**src/rtl/od_mon_pkg.sv**
```systemverilog
// -----------------------------------------------------------------------------
// od_mon_pkg
// Shared constants and helpers for the open-drain line monitor.
//   IDLE_LEVEL      level of an undriven line (pulled up)
//   CHAIN_PER_LINE  shift-chain bits contributed by each line:
//                   2 = {FALL, LEVEL}, 3 = {RISE, FALL, LEVEL}
//   filt_cnt_w()    width of the per-line filter counter
// Configuration macro: OD_MON_RISE_EN (adds sticky rising-edge flags).
// -----------------------------------------------------------------------------
package od_mon_pkg;

  localparam logic IDLE_LEVEL = 1'b1;

`ifdef OD_MON_RISE_EN
  localparam int CHAIN_PER_LINE = 3;
`else
  localparam int CHAIN_PER_LINE = 2;
`endif

  // ceil(log2(filter)), never less than one bit so FILTER=1 still has a counter.
  function automatic int filt_cnt_w(input int filter);
    return (filter <= 2) ? 1 : $clog2(filter);
  endfunction

endpackage

```
**src/rtl/od_line_filter.sv**
```systemverilog
// -----------------------------------------------------------------------------
// od_line_filter
// One monitored line: 2-flop synchronizer, stability filter and edge pulses.
// The filtered level only follows the synchronized input after FILTER
// consecutive disagreeing cycles; any agreeing cycle restarts the count.
// Ports:
//   CLK      clock, rising edge
//   CLR_N    asynchronous active-low reset
//   i_y      raw line level
//   o_level  filtered level
//   o_fall   one-cycle pulse, true while the next edge commits a 1->0
//   o_rise   (OD_MON_RISE_EN only) same for 0->1
// Parameters: FILTER, legal range 1..15.
// -----------------------------------------------------------------------------
module od_line_filter
  import od_mon_pkg::*;
#(
  parameter int FILTER = 4
) (
  input  logic CLK,
  input  logic CLR_N,
  input  logic i_y,
  output logic o_level,
`ifdef OD_MON_RISE_EN
  output logic o_rise,
`endif
  output logic o_fall
);

  localparam int              CW       = filt_cnt_w(FILTER);
  localparam logic [CW-1:0]   CNT_LAST = CW'(FILTER - 1);

  logic          r_s1;
  logic          r_s;
  logic          r_level;
  logic [CW-1:0] r_cnt;
  logic          w_commit;

  // The level flips on the edge where the last required disagreeing cycle
  // is counted, so the counter tops out at FILTER-1.
  assign w_commit = (r_s != r_level) && (r_cnt == CNT_LAST);

  // NOTE: every state element uses <= so all flops sample pre-edge values;
  // a blocking = here would let r_s see the new r_s1 in the same edge.
  always_ff @(posedge CLK or negedge CLR_N) begin
    if (!CLR_N) begin
      r_s1    <= IDLE_LEVEL;
      r_s     <= IDLE_LEVEL;
      r_level <= IDLE_LEVEL;
      r_cnt   <= '0;
    end else begin
      r_s1 <= i_y;
      r_s  <= r_s1;
      if (r_s == r_level) begin
        r_cnt <= '0;
      end else if (w_commit) begin
        r_level <= r_s;
        r_cnt   <= '0;
      end else begin
        r_cnt <= r_cnt + 1'b1;
      end
    end
  end

  assign o_level = r_level;
  assign o_fall  = w_commit & ~r_s;
`ifdef OD_MON_RISE_EN
  assign o_rise  = w_commit &  r_s;
`endif

endmodule

```
**src/rtl/od_line_monitor.sv**
```systemverilog
// -----------------------------------------------------------------------------
// od_line_monitor
// N-line receiver for wired-AND open-drain lines. Each line is synchronized
// and glitch-filtered; falling edges set sticky flags. Levels and flags are
// captured into a 74x165-style load/shift register for three-wire polling.
// Ports:
//   CLK    clock, rising edge
//   CLR_N  asynchronous active-low reset
//   Y      raw line levels (idle high)
//   LD     parallel load of {flags, LEVEL} into the shift register; clears
//          the sticky flags (a flag set on the same edge survives)
//   SH     shift enable (LD has priority)
//   SI     serial input for cascading
//   Q      serial output, shift register MSB
//   LEVEL  filtered levels
//   FALL   sticky falling-edge flags
//   RISE   sticky rising-edge flags (OD_MON_RISE_EN only)
// Configuration macro: OD_MON_RISE_EN -> RISE flags, chain {RISE, FALL, LEVEL}.
// Default build chain is {FALL, LEVEL}, FALL[N-1] at the MSB.
// -----------------------------------------------------------------------------
module od_line_monitor
  import od_mon_pkg::*;
#(
  parameter int N      = 6,
  parameter int FILTER = 4
) (
  input  logic         CLK,
  input  logic         CLR_N,
  input  logic [N-1:0] Y,
  input  logic         LD,
  input  logic         SH,
  input  logic         SI,
  output logic         Q,
  output logic [N-1:0] LEVEL,
`ifdef OD_MON_RISE_EN
  output logic [N-1:0] RISE,
`endif
  output logic [N-1:0] FALL
);

  localparam int CHAIN = CHAIN_PER_LINE * N;

  logic [N-1:0]     w_fall_pulse;
  logic [N-1:0]     r_fall;
  logic [CHAIN-1:0] r_shreg;
  logic [CHAIN-1:0] w_shreg_next;
  logic [CHAIN-1:0] w_snapshot;
`ifdef OD_MON_RISE_EN
  logic [N-1:0]     w_rise_pulse;
  logic [N-1:0]     r_rise;
`endif

  for (genvar gi = 0; gi < N; gi++) begin : g_line
    od_line_filter #(
      .FILTER (FILTER)
    ) u_line (
      .CLK     (CLK),
      .CLR_N   (CLR_N),
      .i_y     (Y[gi]),
      .o_level (LEVEL[gi]),
`ifdef OD_MON_RISE_EN
      .o_rise  (w_rise_pulse[gi]),
`endif
      .o_fall  (w_fall_pulse[gi])
    );
  end

`ifdef OD_MON_RISE_EN
  assign w_snapshot = {r_rise, r_fall, LEVEL};
`else
  assign w_snapshot = {r_fall, LEVEL};
`endif

  // NOTE: w_shreg_next gets its hold value first so no path leaves it
  // unassigned; otherwise synthesis would infer a latch.
  always_comb begin
    w_shreg_next = r_shreg;
    if (LD) begin
      w_shreg_next = w_snapshot;
    end else if (SH) begin
      w_shreg_next = {r_shreg[CHAIN-2:0], SI};
    end
  end

  // LD clears the flags, but an edge committing on the same clock sets its
  // flag again so no event is lost between snapshot and clear.
  always_ff @(posedge CLK or negedge CLR_N) begin
    if (!CLR_N) begin
      r_fall  <= '0;
      r_shreg <= '0;
    end else begin
      r_fall  <= (LD ? '0 : r_fall) | w_fall_pulse;
      r_shreg <= w_shreg_next;
    end
  end

`ifdef OD_MON_RISE_EN
  always_ff @(posedge CLK or negedge CLR_N) begin
    if (!CLR_N) begin
      r_rise <= '0;
    end else begin
      r_rise <= (LD ? '0 : r_rise) | w_rise_pulse;
    end
  end

  assign RISE = r_rise;
`endif

  assign FALL = r_fall;
  assign Q    = r_shreg[CHAIN-1];

endmodule

```
**config.mk**
```make
export PLATFORM = ihp-sg13g2
export DESIGN_NAME = od_line_monitor
export DESIGN_NICKNAME = d
export VERILOG_FILES = /design/src/rtl/od_mon_pkg.sv /design/src/rtl/od_line_filter.sv /design/src/rtl/od_line_monitor.sv
export SDC_FILE = /design/constraint.sdc
export NUM_CORES = 1
export LEC_CHECK = 0
export BUFFER_PORTS_ARGS = -buffer_cell sg13g2_buf_2
export CAP_MARGIN = 20
export CELL_PAD_IN_SITES_DETAIL_PLACEMENT = 0
export CELL_PAD_IN_SITES_GLOBAL_PLACEMENT = 2
export CORE_MARGIN = 20
export CORE_UTILIZATION = 45
export DETAILED_ROUTE_END_ITERATION = 10
export HOLD_SLACK_MARGIN = 0.03
export PLACE_DENSITY_LB_ADDON = 0.3
export REMOVE_ABC_BUFFERS = 1
export SYNTH_ARGS = -nofsm -noshare
export SYNTH_HDL_FRONTEND = slang
export SYNTH_SLANG_ARGS = --single-unit
```
**constraint.sdc**
```tcl
create_clock -name CLK -period 0.8 [get_ports CLK]
set_input_delay 0.04 -clock CLK [delete_from_list [all_inputs] [get_ports CLK]]
set_output_delay 0.04 -clock CLK [all_outputs]
set_load 0.02 [all_outputs]
```
==> impl_results.md, run 1 <==
* Outcome: finished, final reports clean
* Final clock period utilization by the worst path at 82.9%
* Initial core utilization at 48.5%
* Post-route DRC at 0
* Max IR drop VDD at 10300 uV
* Worst slew pin tran at 222 ps
* Seq cells post-synth at 48
* Placed cell count at 171
* Unique masters post-synth at 13
* Reg-to-Reg End: g_line[4].u_line.o_level$_DFFE_PN1P_
* CTS H-tree depth at 3
* Initial detailed-routing violation count at 29
* Post-Route WL at 4470 um
* DR WL/cell at 24.0 um
* Share of layout cells above drive strength 1 at 22.0%
* RSZ-0062 raised after global routing: false
* Vias at 1055
* Leak Pwr at 235 nW
* Syn Area/Cell at 24.2 um^2
* ANT nets after route at 0
* Hold_buf cts at 6
* IO buf count at 23
* Share of power burned in registers at 67.9%
* Ports at 24
* Register-to-register setup slack at 230 ps
* Critical R2R Launch: g_line[4].u_line.r_cnt[0]$_DFF_PN0_
* Placer congestion estimate at 0.476
* Vias in the first global route at 1158
* Fill cells at 388
* Largest net degree at the start of global routing at 9
* Total GRT Usage at 4.13%
* Post-CTS Setup Bufs at 0
* Setup Crit Path Kind: register to output port
* Max-fanout violation count at 0
* CP Launch Point: g_line[2].u_line.o_level$_DFFE_PN1P_
* Metal4 wire length at 51 um
* Max-slew headroom at 91.1%
* Crit-path cells: inv_1 -> buf_2
* WL Metal2 at 2400 um
* Site row count at 22
* Slowest-stage cell, CP: dfrbpq_1
* Compound-Gate Fraction of Synth Area at 1.53%
* Post-synthesis xor/xnor area fraction at 4.89%
* First-pass GRT wire length at 7090 um
* Synthesis warning total at 1
* Detail Route Metal3 WL at 2020 um
* CORE AREA at 7340 um^2
* Num CTS Buffers at 9
* Crit Path Max Fanout at 4
* Worst setup EP type: output port
* Buf+Inv Stages, Crit Path at 2
* Clock period minus final worst setup slack at 663 ps
* Final-report hold violation count at 0
* Startpoint types: register
* CTS tree: built
* Setup TNS at 0 ps
* Critical Path RT at 760 ps
* Seq/Total Area, Yosys at 66.1%
* Clock sink count at 48
* Clock slew at reported path FFs at 40 ps
* Simple-gate share of the synthesized area at 6.73%
* Sw Ratio at 19.8%
* Fin nets at 199
* Die W at 129 um
* Gate power share at 18.3%
* DP HPWL at 3260 um
* Final core utilization at 54.4%
* # resized after CTS at 0
* CP arrival at 620 ps
* Worst path top cell family by delay: flip-flops
* Post-synthesis mux area share at 15.4%
* CTS root buffer: buf_4
* Post-Synthesis Cells at 147
* Hold Crit Class: input port to async pin
* Setup violations, final at 0
* Tap Cells at 0
* Clock Latency Late Sink at 230 ps
* P_int at 5.24 mW
* Clock power share at 13.8%
* Final Non-Filler Cells at 186
* Initial antenna violation count at 0
* Critical Path Sink: LEVEL[2]
* Power per cell area at 1640 nW/um^2
* Mapped cell area at 3560 um^2
* Area Overhead vs Synth at 12.2%
* P_sw at 1.29 mW
* Ant. Diodes at 0
* Crit path depth at 2
* Via-per-instance ratio at 5.67
* Max Freq at 1.51 GHz
* Die height at 129 um
* Total power at 6.54 mW
* Max cap viols at 0
* Main combinational cell family by area after synthesis: multiplexers
* Max Buffers Root-to-Sink at 2
* Total iterations of the first detailed-routing run at 4
* Final slew viol count at 0
* GRT overflow at 0
* CP max stage delay at 220 ps
* Worst Reg-to-Reg Cells at 2
* Die Footprint at 16600 um^2
* Worst clock skew at 2.04 ps
[cell usage in the layout, fill, tap and decap left out]
| cell type | count |
|---|---|
| xnor2_1 | 12 |
| buf_4 | 11 |
| mux2_2 | 2 |
| o21ai_1 | 6 |
| buf_1 | 3 |
| nand2b_1 | 12 |
| dlygate4sd3_1 | 6 |
| nand2_1 | 6 |
| inv_1 | 12 |
| buf_8 | 2 |
| buf_2 | 26 |
| mux2_1 | 28 |
| nor2_1 | 12 |
| dfrbpq_1 | 48 |
[power groups by stage]
stage,Sequential (mW),Combinational (mW),Clock (mW)
floorplan,4.43,0.822,0
global placement,4.46,1.17,0
detailed placement,4.48,1.20,0
CTS,4.44,1.23,0.939
global route,4.49,1.33,1.02
finish,4.44,1.20,0.903
[registers in the layout, summed over array words and instances, names as in the netlist]
name / count
g_line.u_line.r_cnt: 12
r_shreg: 12
FALL: 6
g_line.u_line.o_level: 6
g_line.u_line.r_s: 6
g_line.u_line.r_s1: 6
[worst min path at each step]
stage               startpoint  cells after the start                             endpoint  slack, ps
detailed placement        Y[4]                      2      g_line[4].u_line.r_s1$_DFF_PN1_        150
CTS                      CLR_N                      1  g_line[3].u_line.r_cnt[0]$_DFF_PN0_         50
global route             CLR_N                      1  g_line[3].u_line.r_cnt[0]$_DFF_PN0_         40
floorplan                 Y[0]                      1      g_line[0].u_line.r_s1$_DFF_PN1_         90
global placement          Y[0]                      2      g_line[0].u_line.r_s1$_DFF_PN1_        150
finish                   CLR_N                      1  g_line[3].u_line.r_cnt[0]$_DFF_PN0_         60
[cells by family after synthesis]
logic type,after synthesis
buf+inv,21
compound gates,6
simple gates,30
xor+xnor,12
mux,30
flops,48
[area by class of cell]
cell class | instances | area [um^2] | area share [%]
clock buffers | 9 | 131 | 3.27
inverters | 12 | 65.3 | 1.63
multi-input cells | 78 | 1020 | 25.4
flip-flops and latches | 48 | 2350 | 58.9
repair buffers | 39 | 432 | 10.8
[metal layers]
| metal | track usage (%) | share of wire, % | vias to the layer above |
|---|---|---|---|
| Metal1 | - | - | 589 |
| Metal3 | 6.62 | 45 | 10 |
| Metal4 | 0 | 1.1 | 0 |
| Metal2 | 10.3 | 54 | 456 |
| Metal5 | 0 | 0 | - |
[through the flow]
step / cell area (um^2) / worst slack [ps] / hold WS (ps)
after global placement: 3770 / 122 / 147
after floorplan: 3430 / 228 / 90.8
after global routing: 4000 / 61.9 / 39.5
after CTS: 4000 / 116 / 46.9
after detailed placement: 3770 / 110 / 149
final: 4000 / 137 / 55.0
[worst reg2reg max path: cells and delay by family (launching register included)]
family / cells / stage delay (ps)
simple gates: 1 / 90
mux: 1 / 150
flops: 1 / 210
[synth_stat cells]
master	n	area, um^2
inv_1	12	65.3
xnor2_1	12	174
buf_8	1	23.6
o21ai_1	6	54.4
dfrbpq_1	48	2350
nand2_1	6	43.5
buf_16	1	45.4
nor2_1	12	87.1
mux2_2	2	39.9
buf_4	1	14.5
nand2b_1	12	109
mux2_1	28	508
buf_1	6	43.5
(Power assumes the default switching activity.)
==> inputs of run 2 (changes only) <==
--- a/config.mk
+++ b/config.mk
@@ -5,12 +5,13 @@
 export SDC_FILE = /design/constraint.sdc
 export NUM_CORES = 1
 export LEC_CHECK = 0
+export ABC_AREA = 1
 export BUFFER_PORTS_ARGS = -buffer_cell sg13g2_buf_2
 export CAP_MARGIN = 20
 export CELL_PAD_IN_SITES_DETAIL_PLACEMENT = 0
 export CELL_PAD_IN_SITES_GLOBAL_PLACEMENT = 2
 export CORE_MARGIN = 20
-export CORE_UTILIZATION = 45
+export CORE_UTILIZATION = 39
 export DETAILED_ROUTE_END_ITERATION = 10
 export HOLD_SLACK_MARGIN = 0.03
 export PLACE_DENSITY_LB_ADDON = 0.3
==> run 2 against run 1 <==
Largest power group unchanged. Fmax is 0.73% lower. Total power shrank 5.6%. Register-to-register slack about the same. Synthesized area is 1.4% lower.
==> impl_results.md, run 2 <==
* Mapped cell area at 3510 um^2 (-1.4%)
* Area leader, netlist: dfrbpq_1
* Outcome: finished, final reports clean
* Vias in the first global route at 1353 (+17%)
* Max-fanout violation count at 0 (unchanged)
* Die Footprint at 18200 um^2 (+9.4%)
* Tap Cells at 0 (unchanged)
* Simple-gate share of the synthesized area at 21.1% (+14 points)
* Compound-Gate Fraction of Synth Area at 3.10% (+1.6 points)
* Count leader, synth: dfrbpq_1
* CORE AREA at 8580 um^2 (+17%)
* Initial detailed-routing violation count at 70 (+140%)
* Seq/Total Area, Yosys at 67.0% (+0.96 points)
* Vias at 1292 (+22%)
* Largest net degree at the start of global routing at 9 (unchanged)
* Final slew viol count at 0 (unchanged)
* WL Metal2 at 2860 um (+19%)
* GRT overflow at 0 (unchanged)
* WHS Endpoint: r_shreg[11]$_DFFE_PN0P_
* Final clock period utilization by the worst path at 83.5% (+0.61 points)
* Site row count at 24 (+9.1%)
* Detail Route Metal3 WL at 2190 um (+8.2%)
* Prevailing post-synth register cell: dfrbpq_1
* Fin nets at 246 (+24%)
* Reg-to-Reg End: g_line[3].u_line.r_cnt[1]$_DFF_PN0_
* Total iterations of the first detailed-routing run at 4 (unchanged)
* Final Instance Area at 3990 um^2 (-0.14%)
* Ports at 24 (unchanged)
* CP arrival at 630 ps (about the same)
* Fill cells at 505 (+30%)
* Worst Reg-to-Reg Cells at 3 (+1)
* Post-synth top area share at 67.0% (+0.96 points)
* Initial core utilization at 40.9% (-7.6 points)
* Hold Crit Class: input port to register
* DP HPWL at 3880 um (+19%)
* Max IR drop VDD at 6290 uV (-39%)
* Hold wc startpoint: SH
* Syn Area/Cell at 18.4 um^2 (-24%)
* First-pass GRT wire length at 8380 um (+18%)
* Num CTS Buffers at 9 (unchanged)
* Main combinational cell family by area after synthesis: simple AND/OR/NAND/NOR gates
* Max-slew headroom at 91.1% (about the same)
* Most common cell after layout, fill and taps aside: dfrbpq_1
* Most frequent cells in the layout: dfrbpq_1, nand2_1, buf_2, nor2_1, nand3_1
* Hold depth at 3
* CTS H-tree depth at 3 (unchanged)
* Total GRT Usage at 4.33% (+0.19 points)
* Die W at 135 um (+4.6%)
* Seq cells post-synth at 48 (unchanged)
* Metal4 wire length at 120 um (+140%)
* Clock slew at reported path FFs at 40 ps (about the same)
* RSZ-0062 raised after global routing: false
* Leak Pwr at 306 nW (+30%)
* Final Non-Filler Cells at 233 (+25%)
* Largest cells by area after synthesis: dfrbpq_1, nand2_1, nand3_1
* Max cap viols at 0 (unchanged)
* Post-Synthesis Cells at 191 (+30%)
* IO buf count at 23 (unchanged)
* Unique masters post-synth at 15 (+2)
* Post-Route WL at 5170 um (+16%)
* Share of layout cells above drive strength 1 at 17.6% (-4.4 points)
* Critical Path RT at 760 ps (about the same)
* Max Buffers Root-to-Sink at 2 (unchanged)
* Post-synthesis mux area share at 0% (-15 points)
* Register-to-register setup slack at 230 ps (about the same)
* Largest regs: g_line.u_line.r_cnt: 12 flops, r_shreg: 12 flops
* Post-synthesis xor/xnor area fraction at 2.48% (-2.4 points)
* Worst clock skew at 6.12 ps (+4.08 ps)
* Initial antenna violation count at 0 (unchanged)
* Worst setup EP type: output port
* Setup Crit Path Kind: register to output port
* Post-route DRC at 0 (unchanged)
* Final-report hold violation count at 0 (unchanged)
* CTS tree: built
* Post-CTS Setup Bufs at 0 (unchanged)
* Setup violations, final at 0 (unchanged)
* Post-DP Area at 3740 um^2 (-0.58%)
* Setup TNS at 0 ps (unchanged)
* Crit Path Max Fanout at 4 (unchanged)
* Synthesis warning total at 1 (unchanged)
* Clock Latency Late Sink at 230 ps (about the same)
* Final Hold Slack at 55.0 ps (-0.0942 ps)
* CTS root buffer: buf_4
* Die height at 135 um (+4.6%)
* ANT nets after route at 0 (unchanged)
* DR WL/cell at 22.2 um (-7.7%)
* Post-synth top cells: dfrbpq_1, nand2_1, nor2_1
* Critical R2R Launch: g_line[3].u_line.r_cnt[0]$_DFF_PN0_
* Via-per-instance ratio at 5.55 (-2.2%)
* Area Overhead vs Synth at 13.7%
* Clock period minus final worst setup slack at 668 ps (+4.88 ps)
* Power per cell area at 1550 nW/um^2 (-5.5%)
* Placed cell count at 217 (+27%)
* Ant. Diodes at 0 (unchanged)
* Worst slew pin tran at 222 ps (-0.134 ps)
* Placer congestion estimate at 0.476 (-0.10%)
* Max Freq at 1.50 GHz (-0.73%)
* Startpoint types: register
* Clock sink count at 48 (unchanged)
-- run 2: layout make-up --
type	count	area [um^2]	share of cell area, %
repair buffers	43	459	11.5
clock buffers	9	131	3.27
inverters	20	111	2.77
multi-input cells	113	938	23.5
flip-flops and latches	48	2350	58.9
-- run 2: worst max path at each step --
stage               slack, ps                            startpoint                endpoint  cells past startpoint
floorplan                 260  g_line[4].u_line.o_level$_DFFE_PN1P_       FALL[4]$_DFF_PN0_                      3
global placement          150                                    LD  r_shreg[0]$_DFFE_PN0P_                      5
detailed placement        130                                    LD  r_shreg[2]$_DFFE_PN0P_                      5
CTS                        90  g_line[3].u_line.o_level$_DFFE_PN1P_                LEVEL[3]                      2
global route               50  g_line[3].u_line.o_level$_DFFE_PN1P_                LEVEL[3]                      2
finish                    130  g_line[3].u_line.o_level$_DFFE_PN1P_                LEVEL[3]                      2
-- run 2: worst max-delay path, cell delays in order, from the launching register on --
cell	delay, ps
dfrbpq_1	190
inv_1	90
buf_2	120
-- run 2: per-layer routing --
metal	part of all wire (%)	global-route usage [%]	up-vias
Metal5	0	0	-
Metal4	2.3	0	0
Metal3	42	6.67	16
Metal2	55	11.2	557
Metal1	-	-	719
-- run 2: kinds of logic (layout without fill, tap and decap cells) --
logic type,Yosys count,count (layout)
simple gates,95,95
flops,48,48
xor+xnor,6,6
buf+inv,30,72
compound gates,12,12
-- run 2: timing repair --
item / CTS / global route
gates resized for setup: 0 / 0
endpoints found under the setup margin: 0 / 0
hold buffers: 7 / 0
hold endpoints to repair: 7 / 0
-- run 2: per-stage QoR --
stage          total power [mW]  util, %  setup WS [ps]
2_1_floorplan              4.89        -            257
3_3_place_gp               5.27     43.7            151
3_5_place_dp               5.32     43.7            130
4_1_cts                    6.25     46.5           93.3
5_1_grt                    6.47     46.5           53.0
6_report                   6.17     46.5            132
-- run 2: where the power goes --
| part | total, mW | switching [mW] | internal, mW |
|---|---|---|---|
| registers | 4.29 | 0.222 | 4.07 |
| logic | 0.979 | 0.570 | 0.409 |
| clock network | 0.900 | 0.486 | 0.413 |
| total | 6.17 | 1.28 | 4.89 |
